This design was run with a modified .lib file in place of the original IHP SG13G2 PDK's. Gate delays, capacitances and power were changed (see the excerpt below), so these are not the results of the original IHP SG13G2. The PDK's .lef, .gds and wire RC files are unchanged.

**config.mk**
```make
export PLATFORM = ihp-sg13g2
export DESIGN_NAME = alu_arbiter
export DESIGN_NICKNAME = d
export VERILOG_FILES = /design/src/rtl/alu_arbiter.sv
export SDC_FILE = /design/constraint.sdc
export NUM_CORES = 1
export LEC_CHECK = 0
export ABC_AREA = 1
export BUFFER_PORTS_ARGS = -buffer_cell sg13g2_buf_2
export CAP_MARGIN = 30
export CORE_AREA = 20 20 90 93
export CTS_BUF_LIST = sg13g2_buf_4 sg13g2_buf_8
export CTS_CLUSTER_DIAMETER = 80
export CTS_CLUSTER_SIZE = 5
export DETAILED_ROUTE_END_ITERATION = 8
export DIE_AREA = 0 0 110 113
export LIB_FILES = /design/modified/sg13g2_stdcell_typ_1p20V_25C.lib
export PLACE_DENSITY_LB_ADDON = 0.05
export SKIP_LAST_GASP = 1
export SLEW_MARGIN = 20
export SYNTH_ARGS = -nofsm -noshare
export SYNTH_HDL_FRONTEND = slang
export SYNTH_SLANG_ARGS = --single-unit
```
**constraint.sdc**
```tcl
create_clock -name clk -period 0.8 [get_ports clk]
set_input_delay 0.12 -clock clk [delete_from_list [all_inputs] [get_ports clk]]
set_output_delay 0.12 -clock clk [all_outputs]
set_load 0.01 [all_outputs]
```
**src/rtl/alu_arbiter.sv**
```systemverilog
// Round-robin arbiter sharing one combinational 4-bit ALU between two requesters.
// Optional divide-by-zero trapping is enabled by defining ALU_ARB_DIVZERO_EN.
module alu_arbiter (
  input  logic       clk,
  input  logic       rst,
  input  logic       req0,
  input  logic [3:0] req0_in0,
  input  logic [3:0] req0_in1,
  input  logic [2:0] req0_sel,
  input  logic       req1,
  input  logic [3:0] req1_in0,
  input  logic [3:0] req1_in1,
  input  logic [2:0] req1_sel,
  output logic       gnt0,
  output logic       gnt1,
  output logic [3:0] alu_in0,
  output logic [3:0] alu_in1,
  output logic [2:0] alu_sel,
  input  logic [3:0] alu_out,
  output logic       rsp_valid,
  output logic       rsp_id,
  output logic [3:0] rsp_data,
  output logic       rsp_err,
  input  logic       rsp_ready,
  output logic       busy
);

  typedef enum logic [1:0] {StIdle, StExec, StResp} state_e;

  state_e     state_q, state_d;
  logic       ptr_q, ptr_d;
  logic       gnt0_q, gnt0_d;
  logic       gnt1_q, gnt1_d;
  logic [3:0] alu_in0_q, alu_in0_d;
  logic [3:0] alu_in1_q, alu_in1_d;
  logic [2:0] alu_sel_q, alu_sel_d;
  logic       rsp_valid_q, rsp_valid_d;
  logic       rsp_id_q, rsp_id_d;
  logic [3:0] rsp_data_q, rsp_data_d;
  logic [3:0] exec_data;
  logic       win;

`ifdef ALU_ARB_DIVZERO_EN
  logic rsp_err_q, rsp_err_d;
  logic div_zero;

  assign div_zero  = (alu_sel_q == 3'b011) && (alu_in1_q == 4'h0);
  assign exec_data = div_zero ? 4'hF : alu_out;

  always_comb begin
    rsp_err_d = rsp_err_q;
    if (state_q == StExec) rsp_err_d = div_zero;
  end

  always_ff @(posedge clk) begin
    if (rst) rsp_err_q <= 1'b0;
    else     rsp_err_q <= rsp_err_d;
  end

  assign rsp_err = rsp_err_q;
`else
  assign exec_data = alu_out;
  assign rsp_err   = 1'b0;
`endif

  // Lone request wins; on contention the pointer decides.
  assign win = (req0 && req1) ? ptr_q : req1;

  always_comb begin
    state_d     = state_q;
    ptr_d       = ptr_q;
    gnt0_d      = 1'b0;
    gnt1_d      = 1'b0;
    alu_in0_d   = alu_in0_q;
    alu_in1_d   = alu_in1_q;
    alu_sel_d   = alu_sel_q;
    rsp_valid_d = rsp_valid_q;
    rsp_id_d    = rsp_id_q;
    rsp_data_d  = rsp_data_q;
    case (state_q)
      StIdle: begin
        if (req0 || req1) begin
          state_d  = StExec;
          ptr_d    = ~win;
          rsp_id_d = win;
          if (win) begin
            gnt1_d    = 1'b1;
            alu_in0_d = req1_in0;
            alu_in1_d = req1_in1;
            alu_sel_d = req1_sel;
          end else begin
            gnt0_d    = 1'b1;
            alu_in0_d = req0_in0;
            alu_in1_d = req0_in1;
            alu_sel_d = req0_sel;
          end
        end
      end
      StExec: begin
        rsp_data_d  = exec_data;
        rsp_valid_d = 1'b1;
        state_d     = StResp;
      end
      StResp: begin
        if (rsp_ready) begin
          rsp_valid_d = 1'b0;
          state_d     = StIdle;
        end
      end
      default: state_d = StIdle;
    endcase
  end

  always_ff @(posedge clk) begin
    if (rst) begin
      state_q     <= StIdle;
      ptr_q       <= 1'b0;
      gnt0_q      <= 1'b0;
      gnt1_q      <= 1'b0;
      alu_in0_q   <= 4'h0;
      alu_in1_q   <= 4'h0;
      alu_sel_q   <= 3'h0;
      rsp_valid_q <= 1'b0;
      rsp_id_q    <= 1'b0;
      rsp_data_q  <= 4'h0;
    end else begin
      state_q     <= state_d;
      ptr_q       <= ptr_d;
      gnt0_q      <= gnt0_d;
      gnt1_q      <= gnt1_d;
      alu_in0_q   <= alu_in0_d;
      alu_in1_q   <= alu_in1_d;
      alu_sel_q   <= alu_sel_d;
      rsp_valid_q <= rsp_valid_d;
      rsp_id_q    <= rsp_id_d;
      rsp_data_q  <= rsp_data_d;
    end
  end

  assign gnt0      = gnt0_q;
  assign gnt1      = gnt1_q;
  assign alu_in0   = alu_in0_q;
  assign alu_in1   = alu_in1_q;
  assign alu_sel   = alu_sel_q;
  assign rsp_valid = rsp_valid_q;
  assign rsp_id    = rsp_id_q;
  assign rsp_data  = rsp_data_q;
  assign busy      = (state_q != StIdle);

endmodule
```
**ihp-sg13g2_excerpts/config.mk**
```make
# Some lines of ihp-sg13g2/config.mk
# The design's config.mk overrides what is set with ?=.
export DONT_USE_CELLS += \
sg13g2_lgcp_1 \
sg13g2_sighold \
sg13g2_slgcp_1 \
sg13g2_dfrbp_2
export MIN_ROUTING_LAYER    ?= Metal2
export MAX_ROUTING_LAYER    ?= Metal5
```
**ihp-sg13g2_excerpts/tech.lef**
```lef
# Some lines of ihp-sg13g2/lef/sg13g2_tech.lef
LAYER Metal1
  TYPE ROUTING ;
  DIRECTION HORIZONTAL ;
  PITCH 0.42 ;
  WIDTH 0.16 ;
END Metal1
LAYER Metal2
  TYPE ROUTING ;
  DIRECTION VERTICAL ;
  PITCH 0.48 ;
  WIDTH 0.20 ;
END Metal2
LAYER Metal3
  TYPE ROUTING ;
  DIRECTION HORIZONTAL ;
  PITCH 0.42 ;
  WIDTH 0.20 ;
END Metal3
LAYER Metal4
  TYPE ROUTING ;
  DIRECTION VERTICAL ;
  PITCH 0.48 ;
  WIDTH 0.20 ;
END Metal4
LAYER Metal5
  TYPE ROUTING ;
  DIRECTION HORIZONTAL ;
  PITCH 0.42 ;
  WIDTH 0.20 ;
END Metal5
# Some lines of ihp-sg13g2/lef/sg13g2_stdcell.lef
SITE CoreSite
  CLASS CORE ;
  SIZE 0.48 BY 3.78 ;
END CoreSite
```
**ihp-sg13g2_excerpts/setRC.tcl**
```tcl
# Some lines of ihp-sg13g2/setRC.tcl
# Resistance in kohm and capacitance in pF, per um of wire. Final timing uses extracted values instead.
set_layer_rc -layer Metal2 -resistance 2.53519E-03 -capacitance 1.69121E-04
set_layer_rc -layer Metal3 -resistance 1.54329E-03 -capacitance 1.82832E-04
set_layer_rc -layer Metal4 -resistance 6.31424E-04 -capacitance 1.66454E-04
set_layer_rc -layer Metal5 -resistance 6.84051E-04 -capacitance 8.57431E-05
set_wire_rc -signal -resistance 2.07259E-03 -capacitance 1.73072E-04
set_wire_rc -clock -resistance 2.48603E-03 -capacitance 1.44812E-04
```
**ihp-sg13g2_excerpts/modified/cells.lib**
```liberty
/* modified .lib (not the original values) */
/* Excerpt of the modified library that the flow read. It holds, for a selection of cell families,
   the type with the most instances after synthesis of the first run. It also covers part of the
   worst setup path after layout of the first run. Some of that path's arcs have their delay table,
   with only the index points near the path's slews and loads. Further tables are examples, with
   their first few index points only. Everything else is left out. */
/* /design/modified/sg13g2_stdcell_typ_1p20V_25C.lib (modified) */
library (sg13g2_stdcell_typ_1p20V_25C) {
  delay_model : table_lookup;
  capacitive_load_unit (1,pf);
  leakage_power_unit : "1pW";
  time_unit : "1ns";
  voltage_unit : "1V";
  nom_voltage : 1.2;
  power_lut_template (POWER_7x7ds1) {
    variable_1 : input_transition_time;
    variable_2 : total_output_net_capacitance;
  }
  lu_table_template (TIMING_DELAY_7x7ds1) {
    variable_1 : input_net_transition;
    variable_2 : total_output_net_capacitance;
  }
  power_lut_template (passive_POWER_7x1ds1) {
    variable_1 : input_transition_time;
  }
  cell (sg13g2_a21oi_1) {
    area : 9.072;
    cell_leakage_power : 243.836;
    pin (Y) {
      direction : "output";
      function : "!((A1*A2)+B1)";
      timing () {
        related_pin : "A1";
        timing_sense : negative_unate;
        timing_type : combinational;
        cell_rise (TIMING_DELAY_7x7ds1) {
          index_1 ("0.0186, 0.0966");
          index_2 ("0.001, 0.0234");
          values ( \
            "0.0318989, 0.121518", \
            "0.0494005, 0.14359" \
          );
        }
      }
      internal_power () {
        related_pin : "B1";
        rise_power (POWER_7x7ds1) {
          index_1 ("0.0186, 0.0966, 0.174");
          index_2 ("0.001, 0.0234");
          values ( \
            "0.00167563, 0.00200996", \
            "0.00163122, 0.00182401", \
            "0.00174628, 0.00176681" \
          );
        }
      }
    }
    pin (A1) {
      direction : "input";
      capacitance : 0.00226044;
      rise_capacitance : 0.00223944;
      fall_capacitance : 0.00228144;
    }
    pin (A2) {
      direction : "input";
      capacitance : 0.00228712;
      rise_capacitance : 0.00232187;
      fall_capacitance : 0.00225237;
    }
    pin (B1) {
      direction : "input";
      capacitance : 0.00215872;
      rise_capacitance : 0.0022116;
      fall_capacitance : 0.00210584;
    }
  }
  cell (sg13g2_buf_2) {
    area : 9.072;
    pin (X) {
      direction : "output";
      function : "A";
      timing () {
        related_pin : "A";
        timing_sense : positive_unate;
        timing_type : combinational;
        cell_rise (TIMING_DELAY_7x7ds1) {
          index_1 ("0.0966, 0.174");
          index_2 ("0.001, 0.0468");
          values ( \
            "0.11595, 0.204257", \
            "0.145989, 0.236132" \
          );
        }
      }
    }
    pin (A) {
      direction : "input";
      capacitance : 0.00222637;
      rise_capacitance : 0.00226355;
      fall_capacitance : 0.00218919;
    }
  }
  cell (sg13g2_buf_8) {
    area : 23.5872;
    cell_leakage_power : 1731.73;
    pin (X) {
      direction : "output";
      function : "A";
    }
    pin (A) {
      direction : "input";
      capacitance : 0.00728091;
      rise_capacitance : 0.00740252;
      fall_capacitance : 0.00715931;
    }
  }
  cell (sg13g2_dfrbpq_1) {
    area : 48.9888;
    cell_leakage_power : 714.722;
    pin (Q) {
      direction : "output";
      function : "IQ";
    }
    pin (CLK) {
      direction : "input";
      capacitance : 0.0026035;
      rise_capacitance : 0.00279119;
      fall_capacitance : 0.00238453;
      internal_power () {
        rise_power (passive_POWER_7x1ds1) {
          index_1 ("0.0186, 0.0966");
          values ( \
            "0.010384, 0.0100209" \
          );
        }
      }
    }
    pin (D) {
      direction : "input";
      capacitance : 0.00133444;
      rise_capacitance : 0.00132496;
      fall_capacitance : 0.00134394;
    }
    pin (RESET_B) {
      direction : "input";
      capacitance : 0.00478146;
      rise_capacitance : 0.00479079;
      fall_capacitance : 0.00477368;
    }
    ff (IQ,IQN) {
      clear : "RESET_B'";
      clocked_on : "CLK";
      next_state : "D";
    }
  }
  cell (sg13g2_dfrbpq_2) {
    area : 50.8032;
    pin (Q) {
      direction : "output";
      function : "IQ";
      timing () {
        related_pin : "CLK";
        timing_sense : non_unate;
        timing_type : rising_edge;
        cell_fall (TIMING_DELAY_7x7ds1) {
          index_1 ("0.0186, 0.0966, 0.174");
          index_2 ("0.001, 0.0468");
          values ( \
            "0.188479, 0.258961", \
            "0.230941, 0.301342", \
            "0.259547, 0.329942" \
          );
        }
      }
    }
    pin (CLK) {
      direction : "input";
      capacitance : 0.00261232;
      rise_capacitance : 0.00280033;
      fall_capacitance : 0.00239297;
    }
    pin (D) {
      direction : "input";
      capacitance : 0.00133788;
      rise_capacitance : 0.00132853;
      fall_capacitance : 0.00134725;
    }
    pin (RESET_B) {
      direction : "input";
      capacitance : 0.00482288;
      rise_capacitance : 0.00483262;
      fall_capacitance : 0.00481476;
    }
    ff (IQ,IQN) {
      clear : "RESET_B'";
      clocked_on : "CLK";
      next_state : "D";
    }
  }
  cell (sg13g2_inv_1) {
    area : 5.4432;
    cell_leakage_power : 79.384;
    pin (Y) {
      direction : "output";
      function : "!(A)";
    }
    pin (A) {
      direction : "input";
      capacitance : 0.00326889;
      rise_capacitance : 0.00332789;
      fall_capacitance : 0.00320991;
    }
  }
  cell (sg13g2_inv_4) {
    area : 10.8864;
    pin (Y) {
      direction : "output";
      function : "!(A)";
      timing () {
        related_pin : "A";
        timing_sense : negative_unate;
        timing_type : combinational;
        cell_fall (TIMING_DELAY_7x7ds1) {
          index_1 ("0.0186, 0.0966");
          index_2 ("0.001, 0.0936, 0.156");
          values ( \
            "0.0164272, 0.0728354, 0.108012", \
            "0.0323001, 0.118854, 0.157122" \
          );
        }
      }
    }
    pin (A) {
      direction : "input";
      capacitance : 0.0127921;
      rise_capacitance : 0.0130214;
      fall_capacitance : 0.0125626;
    }
  }
  cell (sg13g2_nand2_1) {
    area : 7.2576;
    cell_leakage_power : 147.867;
    pin (Y) {
      direction : "output";
      function : "!(A*B)";
      timing () {
        related_pin : "A";
        timing_sense : negative_unate;
        timing_type : combinational;
        cell_fall (TIMING_DELAY_7x7ds1) {
          index_1 ("0.0186, 0.0966");
          index_2 ("0.001, 0.0234, 0.039");
          values ( \
            "0.0349732, 0.144005, 0.217944", \
            "0.0614002, 0.192095, 0.267005" \
          );
        }
      }
    }
    pin (A) {
      direction : "input";
      capacitance : 0.00251076;
      rise_capacitance : 0.00254705;
      fall_capacitance : 0.00247447;
    }
    pin (B) {
      direction : "input";
      capacitance : 0.00259096;
      rise_capacitance : 0.00269355;
      fall_capacitance : 0.00248837;
    }
  }
  cell (sg13g2_nor2_1) {
    area : 7.2576;
    cell_leakage_power : 167.505;
    pin (Y) {
      direction : "output";
      function : "!(A+B)";
      internal_power () {
        related_pin : "B";
        rise_power (POWER_7x7ds1) {
          index_1 ("0.0186, 0.0966, 0.174");
          index_2 ("0.001, 0.0234, 0.039");
          values ( \
            "0.00176056, 0.00208986, 0.00209184", \
            "0.00169482, 0.00189022, 0.00191822", \
            "0.00181627, 0.00187279, 0.0018878" \
          );
        }
      }
    }
    pin (A) {
      direction : "input";
      capacitance : 0.00325353;
      rise_capacitance : 0.00322303;
      fall_capacitance : 0.00328402;
    }
    pin (B) {
      direction : "input";
      capacitance : 0.00312339;
      rise_capacitance : 0.00320226;
      fall_capacitance : 0.00304451;
    }
  }
  cell (sg13g2_nor2_2) {
    area : 10.8864;
    pin (Y) {
      direction : "output";
      function : "!(A+B)";
      timing () {
        related_pin : "A";
        timing_sense : negative_unate;
        timing_type : combinational;
        cell_rise (TIMING_DELAY_7x7ds1) {
          index_1 ("0.0186, 0.0966");
          index_2 ("0.001, 0.0234");
          values ( \
            "0.0307278, 0.0828383", \
            "0.0489279, 0.10678" \
          );
        }
      }
    }
    pin (A) {
      direction : "input";
      capacitance : 0.00620955;
      rise_capacitance : 0.00616063;
      fall_capacitance : 0.00625847;
    }
    pin (B) {
      direction : "input";
      capacitance : 0.00599662;
      rise_capacitance : 0.0061537;
      fall_capacitance : 0.00583954;
    }
  }
  cell (sg13g2_tiehi) {
    area : 7.2576;
    cell_leakage_power : 157.359;
    pin (L_HI) {
      direction : "output";
      function : "1";
    }
  }
}
```
(results with the modified .lib)
-- Word level (Yosys, flattened, before mapping)
Cells that the tools add are included.
- flip-flop bits (word level): 22
- latch bits: 0
- memory bits (writable): 0
- bits in read-only memories: 0
- output and inout port bits: 21
- word-level logic and storage cells: 37
- memories kept: 0
- $add $sub $neg: 0
- multiply operators: 0
- divide/modulo/power cells: 0
- order comparisons: 0
- equal/unequal tests: 4
- shift-type cells: 0
- multiplexer cells: 11
- bitwise gates (word level): 3
- reduce and logical (&&, ||, !) cells: 9
- operator list (kind ; count):
    $mux W4 ; 2
    $pmux W2 S3 ; 1
    $reduce_and A2 Y1 ; 3
    $mux W1 ; 4
    $mux W2 ; 2
    $ne A2 B2 Y1 const B ; 2
    $reduce_bool A2 Y1 ; 2
    $mux W3 ; 1
    $not A1 Y1 ; 3
    $reduce_or A3 Y1 ; 1
    $eq A2 B1 Y1 const B ; 1
    $eq A2 B2 Y1 const B ; 1
    $logic_not A2 Y1 ; 1
    $pmux W1 S2 ; 1
    $logic_and A1 B1 Y1 ; 1
    $logic_or A1 B1 Y1 ; 1

-- Longest topological paths before layout
Gate-level depths: netlist of the first run.
- word-level depth: 3
- depth in mapped cells: 7
- mapped depth without buffers: 6

-- Worst setup path before layout of the first run
OpenSTA, ideal clock, no wires.
- path kind: register to register
- start point: register state_q[0]
- end point: register alu_in0_q[0], in the netlist alu_in0[0]
- library setup time: 0.136 ns
- arrival time: 0.619 ns
- path slack: 0.045 ns
- cell stages (with the launch flop): 7
- path buffers: 1
- cells stage by stage: dfrbpq_1 -> nor2_2 -> inv_4 -> nor3_2 -> buf_8 -> nand2_1 -> a21oi_1
- cells in the longest elaborated chain, start to end: 2
- RTL lines (item ; RTL line ; source):
    from (decl) ; 30 ; state_e state_q, state_d;
    from (signal assigned) ; 116 ; state_q <= StIdle;
    from (signal assigned) ; 127 ; state_q <= state_d;
    $logic_not A2 Y1 ; 80 ; case (state_q)
    $reduce_and A2 Y1 (no source line) ; n/a ;
    to (signal assigned) ; 131 ; alu_in0_q <= alu_in0_d;
    to (decl) ; 34 ; logic [3:0] alu_in0_q, alu_in0_d;
No other way between the ends.
A chain may end at the register's enable or synchronous reset.

-- Final worst setup path of the first run
- start point: register state_q[0]
- end point: register alu_in1_q[3], in the netlist alu_in1[3]
- cells in the longest elaborated chain, start to end: 2
- RTL lines (item ; RTL line ; source):
    $logic_not A2 Y1 ; 80 ;
    $reduce_and A2 Y1 (no source line) ; n/a ;
    to (signal assigned) ; 132 ; alu_in1_q <= alu_in1_d;
    to (decl) ; 35 ; logic [3:0] alu_in1_q, alu_in1_d;
No other way between the ends.

-- Use of the excerpt's cells after synthesis of the first run
- cells by type (cell type ; count ; area of all instances (um2)):
    a21oi_1 ; 25 ; 226.8
    dfrbpq_1 ; 22 ; 1077.8
    nor2_1 ; 14 ; 101.6
    nand2_1 ; 10 ; 72.6
    inv_1 ; 9 ; 49.0
    buf_8 ; 3 ; 70.8
    nor2_2 ; 3 ; 32.7
    inv_4 ; 1 ; 10.9
    tiehi ; 1 ; 7.3
    other types (9) ; 26 ; 250.4
    all cells ; 114 ; 1899.7

-- Cell delays on the worst setup path of the routed design of the first run
With extracted wires. A load is pins plus wire; the timer also models wire resistance, so a delay can differ from the table's value at that load.
- path kind: register to register
- clock arrival at the launching flip-flop: 0.2388 ns
- arc by arc (cell type ; timing arc ; transitions ; input wire delay (ns) ; input transition (ns) ; fanout ; load (pF) ; arc delay (ns) ; arrival at the output (ns)):
    dfrbpq_2 ; CLK->Q ; rise->fall ; 0.0000 ; 0.0536 ; 2 ; 0.0100 ; 0.2214 ; 0.4603
    nor2_2 ; A->Y ; fall->rise ; 0.0001 ; 0.0329 ; 1 ; 0.0146 ; 0.0662 ; 0.5265
    inv_4 ; A->Y ; rise->fall ; 0.0002 ; 0.0598 ; 4 ; 0.0265 ; 0.0445 ; 0.5712
    nor3_2 ; C->Y ; fall->rise ; 0.0003 ; 0.0326 ; 3 ; 0.0216 ; 0.1121 ; 0.6836
    buf_2 ; A->X ; rise->rise ; 0.0002 ; 0.1284 ; 3 ; 0.0127 ; 0.1509 ; 0.8347
    nand2_1 ; A->Y ; rise->fall ; 0.0001 ; 0.0501 ; 1 ; 0.0036 ; 0.0592 ; 0.8940
    a21oi_1 ; A1->Y ; fall->rise ; 0.0000 ; 0.0436 ; 1 ; 0.0020 ; 0.0416 ; 0.9357
- arrival time: 0.9357 ns
- data required time: 0.9106 ns
- path slack: -0.0252 ns

(results with the modified .lib)
==> metrics, run 1 <==
Non-Filler Instances 202; Leak Pwr 341 nW; switching share of power 0.195; CTS tree done; Finished Cell Area 0.00280 mm²; worst path required time 0.91 ns; HP Class primary input to flop; # diodes 0; Pre-antenna DRT Iters 4; Synth Flop Type dfrbpq_1; Worst Slack Setup Final -0.0252 ns; Placed Cells 194; Clock power frac 0.214; end point of the critical path alu_in1[3]$_SDFFE_PP0P_; post-route ant nets 0; DR vias/cell 4.67; fin nets 233; global-route wire length before repair 6690 µm; area of the mapped netlist 0.00190 mm²; Pint 2.01 mW; Clock Root Buffer buf_4; Relative slew margins 0.929; initial antenna violation count 0; worst vdd ir 11.8 mV; port bufs 50; Routability Congestion 0.511; Slew Viols, Final 0; final setup TNS -0.138 ns; CP Depth 6; synthesized flop and latch total 22; n_taps 0; Setup crit end kind flop; total track usage 0.0512; worst-path cell chain nor2_2 -> inv_4 -> nor3_2 -> buf_2 -> nand2_1 -> a21oi_1; Skew-Pair Late Insertion Delay 0.24 ns; Vias 943; Final Util 0.591; clk buf depth 2; GRT overflow 0; Final HPWL DP 3570 µm; PD cells 893 mW/mm²; Final Hold Fails 0; DRC Markers 0; Seq/Total Area, Yosys 0.567; post-synth cell types 18; Core ar. 0.00474 mm²; Fill cells 283; hold slack 0.0267 ns; worst-margin pin slew 0.178 ns; FMAX 1210 MHz; most common cell in the synthesized netlist a21oi_1; Synth Warn # 1; fraction of layout cells with a size suffix above 1 0.460; Net Switching 0.487 mW; wire per inst 21.6 µm; Post-Synthesis Cells 114; Initial DRC Count 24; Worst Path Class, Setup flop to flop; r2r endpoint alu_in1[3]$_SDFFE_PP0P_; most instantiated cells after synthesis 25 x a21oi_1, 22 x dfrbpq_1, 14 x nor2_1, 11 x nor2b_1, 10 x nand2_1; Slowest-stage cell, CP dfrbpq_2; largest net degree at the start of global routing 9; clk_skew 0.00190 ns; share of the synthesized area in the top cell type 0.567; TritonCTS buffer count 5; CP max FO 4; final setup fails 11; WP buf/inv 2; status finished with violations; max-fanout violation count 0; fin crit share 1.03; WL final 4360 µm; FP Rows 18; WP data arrival 0.94 ns; hold buffer count at cts 0; CP delay by family, top simple AND/OR/NAND/NOR gates; Placed Area 0.00253 mm²; power share of the combinational group 0.168; minimum clock period 0.825 ns; Final Power 2.50 mW; Worst Reg-to-Reg Cells 6; io pins 52; RSZ-0062 raised after global routing yes; Reg power frac 0.618; CP Launch Point state_q[0]$_SDFFE_PP0P_; initial core utilization 0.401; area leader, netlist dfrbpq_1; vias in the first global route 1022; H-tree depth 2; Die ar. 0.0124 mm²; DIE WIDTH 110 µm; max-cap violations 0; worst flop-to-flop path startpoint state_q[0]$_SDFFE_PP0P_; mean post-synth cell area 16.7 µm²; die height 113 µm; area grow syn2layout 47.3%; CTS sink count 22; failing checks negative setup slack; reg2reg setup slack -0.03 ns; Setup crit start kind flop; Clock transition at path regs 0.06 ns; synth top area cells dfrbpq_1 57%, a21oi_1 12%, nor2_1 5.3%; CP peak stage delay 0.22 ns; Place WS -0.0304 ns
## layer usage
| metal | vias up | wire (µm) | GRT usage |
|---|---|---|---|
| Metal5 | - | 0 | 0 |
| Metal4 | 0 | 26 | 0 |
| Metal3 | 6 | 1960 | 0.0805 |
| Metal2 | 399 | 2370 | 0.132 |
| Metal1 | 538 | - | - |
## flip-flops by register name (all words and copies together), names as in the netlist
name,cells
rsp_id,1
alu_sel,3
rsp_valid,1
rsp_data,4
alu_in1,4
gnt0,1
alu_in0,4
gnt1,1
state_q,2
ptr_q,1
## power by group through the flow
stage               sequential, mW  clock (mW)  combinational [mW]
finish                        1.54       0.535               0.420
global route                  1.55       0.592               0.470
CTS                           1.54       0.548               0.373
detailed placement            1.56           0               0.356
global placement              1.56           0               0.352
floorplan                     1.58           0               0.184
## area by class of cell
type / instances / area (µm²) / share of cell area
Timing Repair Buffer: 66 / 673 / 0.241
Sequential cell: 22 / 1080 / 0.387
Tie cell: 23 / 167 / 0.0597
Clock buffer: 7 / 102 / 0.0363
Multi-Input combinational cell: 74 / 706 / 0.252
Inverter: 10 / 67.1 / 0.0240
## logic make-up (layout without fill, tap and decap cells)
family	count (synthesis)	count (layout)	synth area share
AND/OR/NAND/NOR	47	47	0.210
buffers and inverters	16	83	0.0802
AO/OA/AOI/OAI	27	27	0.135
flip-flops	22	22	0.567
other	2	23	0.00764
## placed cells by master (no fill, tap or decap), types with 3 or more instances in the layout
cell type,count
a21oi_1,21
a21oi_2,5
buf_1,7
buf_2,53
buf_4,7
buf_8,6
dfrbpq_1,19
dfrbpq_2,3
inv_1,5
inv_2,4
nand2_1,3
nand2_2,9
nor2_1,13
nor2_2,4
nor2b_1,11
nor3_1,5
tiehi,22
## what timing repair did
action                                  in CTS  in global routing
setup buffers                                1                  0
resized for setup                            5                 26
pin swaps                                    2                  1
endpoints found under the setup margin      12                 20
## worst min path at each step
stage,cells after the start,slack [ns],startpoint,end
after floorplan,1,0.18,rst,gnt1$_SDFF_PP0_
after global placement,2,0.27,rsp_ready,rsp_valid$_SDFFE_PP0P_
after detailed placement,2,0.28,rsp_ready,rsp_valid$_SDFFE_PP0P_
after CTS,2,0.02,rsp_ready,rsp_valid$_SDFFE_PP0P_
after global routing,2,0.006,rsp_ready,rsp_valid$_SDFFE_PP0P_
final,2,0.03,rsp_ready,rsp_valid$_SDFFE_PP0P_
Note: power is estimated with default switching activity, not from simulation.
==> run 2: changes to the inputs <==
--- a/config.mk
+++ b/config.mk
@@ -16,6 +16,7 @@
 export DIE_AREA = 0 0 110 113
 export LIB_FILES = /design/modified/sg13g2_stdcell_typ_1p20V_25C.lib
 export PLACE_DENSITY_LB_ADDON = 0.05
+export RECOVER_POWER = 25
 export SKIP_LAST_GASP = 1
 export SLEW_MARGIN = 20
 export SYNTH_ARGS = -nofsm -noshare
(results with the modified .lib)
==> metrics, run 2 (synthesis gave the netlist of run 1 again) <==
Core ar. 0.00474 mm²; Skew-Pair Late Insertion Delay 0.24 ns; wire per inst 21.5 µm; r2r endpoint alu_in1[3]$_SDFFE_PP0P_; Slowest-stage cell, CP dfrbpq_2; area grow syn2layout 46.9%; max-cap violations 0; port bufs 50; WP buf/inv 2; Net Switching 0.486 mW; Setup crit start kind flop; total track usage 0.0512; io pins 52; clk_skew 0.00190 ns; worst-path cell chain nor2_2 -> inv_4 -> nor3_2 -> buf_2 -> nand2_1 -> a21oi_1; DRC Markers 0; Reg power frac 0.619; Relative slew margins 0.929; hold slack 0.0267 ns; final setup fails 11; largest net degree at the start of global routing 9; CP peak stage delay 0.22 ns; worst vdd ir 11.8 mV; worst-margin pin slew 0.178 ns; Die ar. 0.0124 mm²; FMAX 1210 MHz; switching share of power 0.195; fin crit share 1.03; global-route wire length before repair 6690 µm; Worst Path Class, Setup flop to flop; Final HPWL DP 3570 µm; Initial DRC Count 23; max-fanout violation count 0; status finished with violations; Metal2 wire length 2370 µm; worst flop-to-flop path startpoint state_q[0]$_SDFFE_PP0P_; TritonCTS buffer count 5; Placed Area 0.00253 mm²; HP Class primary input to flop; Pre-antenna DRT Iters 4; fraction of layout cells with a size suffix above 1 0.441; Leak Pwr 341 nW; WP data arrival 0.94 ns; GRT overflow 0; Slew Viols, Final 0; Non-Filler Instances 202; FP Rows 18; Pint 2.01 mW; Final Power 2.49 mW; Worst Slack Setup Final -0.0250 ns; CP Launch Point state_q[0]$_SDFFE_PP0P_; DIE WIDTH 110 µm; Clock transition at path regs 0.06 ns; Clock Root Buffer buf_4; reg2reg setup slack -0.03 ns; CTS tree done; PD cells 894 mW/mm²; CTS sink count 22; CP delay by family, top simple AND/OR/NAND/NOR gates; Final Hold Fails 0; initial antenna violation count 0; end point of the critical path alu_in1[3]$_SDFFE_PP0P_; Worst Reg-to-Reg Cells 6; CP Depth 6; power share of the combinational group 0.167; Metal4 WL 26 µm; Setup crit end kind flop; Metal3 wire length 1950 µm; # diodes 0; WL final 4350 µm; CP max FO 4; worst path required time 0.91 ns; post-route ant nets 0; die height 113 µm; H-tree depth 2; Placed Cells 194; most frequent cells in the layout 49 x buf_2, 22 x tiehi, 21 x a21oi_1; most common cell after layout, fill and taps aside buf_2; clk buf depth 2; DR vias/cell 4.66; failing checks negative setup slack; Vias 941; Finished Cell Area 0.00279 mm²; Max Used Layer Metal4; minimum clock period 0.825 ns; Routability Congestion 0.511; initial core utilization 0.401; Clock power frac 0.214; vias in the first global route 1022; RSZ-0062 raised after global routing yes; n_taps 0; fin nets 233
[run 2: cell types whose count changed in the layout (fill, tap and decap cells not counted)]
cell and delta:
buf_1 +4, buf_2 -4
[run 2: area by class of cell]
class	count	area (µm²)
Clock buffer	7	102
Fill cell	283	1950
Inverter	10	67.1
Multi-Input combinational cell	74	706
Sequential cell	22	1080
Tie cell	23	167
Timing Repair Buffer	66	666
[run 2: through the flow]
| stage | util | setup WS, ns | setup TNS (ns) |
|---|---|---|---|
| global route | 0.589 | -0.0956 | -1.02 |
| floorplan | - | 0.0452 | 0 |
| detailed placement | 0.534 | -0.0304 | -0.113 |
| finish | 0.589 | -0.0250 | -0.137 |
| CTS | 0.563 | -0.0302 | -0.162 |
| global placement | 0.534 | 0.0103 | 0 |
[run 2: per-layer routing]
| metal | GRT usage | up-vias |
|---|---|---|
| Metal3 | 0.0805 | 6 |
| Metal2 | 0.132 | 397 |
| Metal1 | - | 538 |
| Metal4 | 0 | 0 |
| Metal5 | 0 | - |
[run 2: worst register-to-register path, delay by kind of cell (launching register included)]
kind | cells | stage delay (ns)
flops | 1 | 0.22
simple gates | 3 | 0.24
compound gates | 1 | 0.04
buf+inv | 2 | 0.19
[run 2: power by group through the flow]
| stage | logic (mW) | registers, mW | clock network, mW |
|---|---|---|---|
| 4_1_cts | 0.373 | 1.54 | 0.548 |
| 2_1_floorplan | 0.184 | 1.58 | 0 |
| 3_5_place_dp | 0.356 | 1.56 | 0 |
| 5_1_grt | 0.467 | 1.55 | 0.592 |
| 6_report | 0.417 | 1.54 | 0.535 |
| 3_3_place_gp | 0.352 | 1.56 | 0 |
[run 2: worst min-delay path by stage]
stage | start | to | slack [ns] | cells after the start
3_3_place_gp | rsp_ready | rsp_valid$_SDFFE_PP0P_ | 0.27 | 2
6_report | rsp_ready | rsp_valid$_SDFFE_PP0P_ | 0.03 | 2
4_1_cts | rsp_ready | rsp_valid$_SDFFE_PP0P_ | 0.02 | 2
3_5_place_dp | rsp_ready | rsp_valid$_SDFFE_PP0P_ | 0.28 | 2
5_1_grt | rsp_ready | rsp_valid$_SDFFE_PP0P_ | 0.006 | 2
2_1_floorplan | rst | gnt1$_SDFF_PP0_ | 0.18 | 1
[run 2: what timing repair did]
item	4_1_cts	5_1_grt
hold endpoints to repair	0	0
pin swaps	2	1
hold buffers	0	0
setup buffers	1	0
setup endpoints to repair	12	20
gates resized for setup	5	26
==> run 3: changes to the inputs <==
==> constraint.sdc (replaced) <==
create_clock -name clk -period 0.85 [get_ports clk]
set_input_delay 0.1275 -clock clk [delete_from_list [all_inputs] [get_ports clk]]
set_output_delay 0.1275 -clock clk [all_outputs]
set_load 0.01 [all_outputs]
(results with the modified .lib)
==> metrics, run 3 (synthesis gave the netlist of run 1 again) <==
worst-margin pin slew 0.167 ns; Worst Path Class, Setup flop to flop; worst path required time 0.96 ns; Reg area 0.00108 mm²; most frequent cells in the layout 55 x buf_2, 24 x a21oi_1, 22 x tiehi; fin nets 234; Finished Cell Area 0.00273 mm²; Relative slew margins 0.933; max-fanout violation count 0; Core ar. 0.00474 mm²; PD cells 851 mW/mm²; vias in the first global route 989; initial antenna violation count 0; Clock power frac 0.216; worst vdd ir 4.80 mV; CTS tree done; Pre-antenna DRT Iters 4; WL final 4240 µm; DIE WIDTH 110 µm; most common cell after layout, fill and taps aside buf_2; TritonCTS buffer count 5; max-cap violations 0; Final Hold Fails 0; post-route ant nets 0; largest net degree at the start of global routing 9; Setup crit end kind flop; failing checks negative setup slack; fin crit share 1.00; global-route wire length before repair 6390 µm; Initial DRC Count 24; Final HPWL DP 3450 µm; Placed Area 0.00251 mm²; Clock transition at path regs 0.06 ns; DRC Markers 0; port bufs 50; io pins 52; n_taps 0; Multi-input gate area 660 µm²; fraction of layout cells with a size suffix above 1 0.389; GRT overflow 0; power share of the combinational group 0.158; Routability Congestion 0.516; Fill cells 269; DR vias/cell 4.62; Skew-Pair Late Insertion Delay 0.24 ns; area grow syn2layout 43.5%; FP Rows 18; Pint 1.88 mW; initial core utilization 0.401; Leak Pwr 356 nW; RSZ-0062 raised after global routing yes; CTS sink count 22; switching share of power 0.191; CP max FO 4; Reg power frac 0.626; Worst Slack Setup Final -0.00112 ns; final setup fails 2; Clock Root Buffer buf_4; Setup crit start kind flop; FMAX 1170 MHz; clk_skew 0.00219 ns; Net Switching 0.442 mW; die height 113 µm; Placed Cells 191; hold buffer count at cts 0; clk buf depth 2; total track usage 0.0480; Final Power 2.32 mW; wire per inst 20.9 µm; HP Class primary input to flop; hold slack 0.0391 ns; Slew Viols, Final 0; Non-Filler Instances 203; Vias 937; minimum clock period 0.851 ns; Die ar. 0.0124 mm²; # diodes 0; WP data arrival 0.96 ns; H-tree depth 2; status finished with violations
-- run 3: cell types whose count changed in the layout (fill, tap and decap cells not counted), moves of 2 or more --
cell,previous run,this run
nand2_2,9,2
buf_2,49,55
a21oi_2,5,2
buf_1,11,8
inv_2,4,2
nand2_1,3,10
buf_8,6,4
a21oi_1,21,24
inv_1,5,7
-- run 3: path summary, 6_finish.rpt --
path                                  from                  endpoint  slack, ns  cells past startpoint
hold / removal                   rsp_ready    rsp_valid$_SDFFE_PP0P_       0.04                      2
setup / recovery   state_q[1]$_SDFFE_PP0P_   alu_in1[3]$_SDFFE_PP0P_     -0.001                      6
setup reg to reg   state_q[1]$_SDFFE_PP0P_   alu_in1[3]$_SDFFE_PP0P_     -0.001                      6
hold reg to reg   rsp_data[1]$_SDFFE_PP0P_  rsp_data[1]$_SDFFE_PP0P_       0.32                      2
-- run 3: area by class of cell --
class                   instances  area share
flip-flops and latches         22       0.397
repair buffers                 67       0.239
clock buffers                   7      0.0373
tie cells                      23      0.0613
inverters                      10      0.0233
multi-input cells              74       0.242
-- run 3: critical path, stage by stage (launching register included) --
cell and delay, ns:
dfrbpq_2 0.22, nor2_2 0.06, inv_4 0.04, nor3_2 0.13, buf_2 0.16, nand2_1 0.06
a21oi_1 0.04
-- run 3: metrics by stage --
stage / TNS, ns / setup WS, ns / utilization
6_report: -0.00147 / -0.00112 / 0.575
5_1_grt: -0.512 / -0.0565 / 0.575
4_1_cts: -0.0650 / -0.0165 / 0.551
3_5_place_dp: 0 / 0.00995 / 0.530
3_3_place_gp: 0 / 0.0408 / 0.530
2_1_floorplan: 0 / 0.0952 / -
-- run 3: power groups by stage --
stage,Sequential [mW],Combinational [mW],Clock [mW]
after floorplan,1.48,0.173,0
final,1.45,0.367,0.501
after detailed placement,1.47,0.328,0
after global placement,1.47,0.326,0
after global routing,1.46,0.414,0.543
after CTS,1.45,0.329,0.516
-- run 3: routing by layer --
layer   wire, µm  up-vias  GRT usage  share of wire
Metal5         0        -          0              0
Metal3      1870       12     0.0767           0.44
Metal1         -      539          -              -
Metal4        30        0          0         0.0071
Metal2      2340      386      0.122           0.55
-- run 3: what timing repair did --
item                       4_1_cts  5_1_grt
resized for setup                0       14
pin swaps                        0        1
setup buffers                    0        5
setup endpoints to repair        7       15
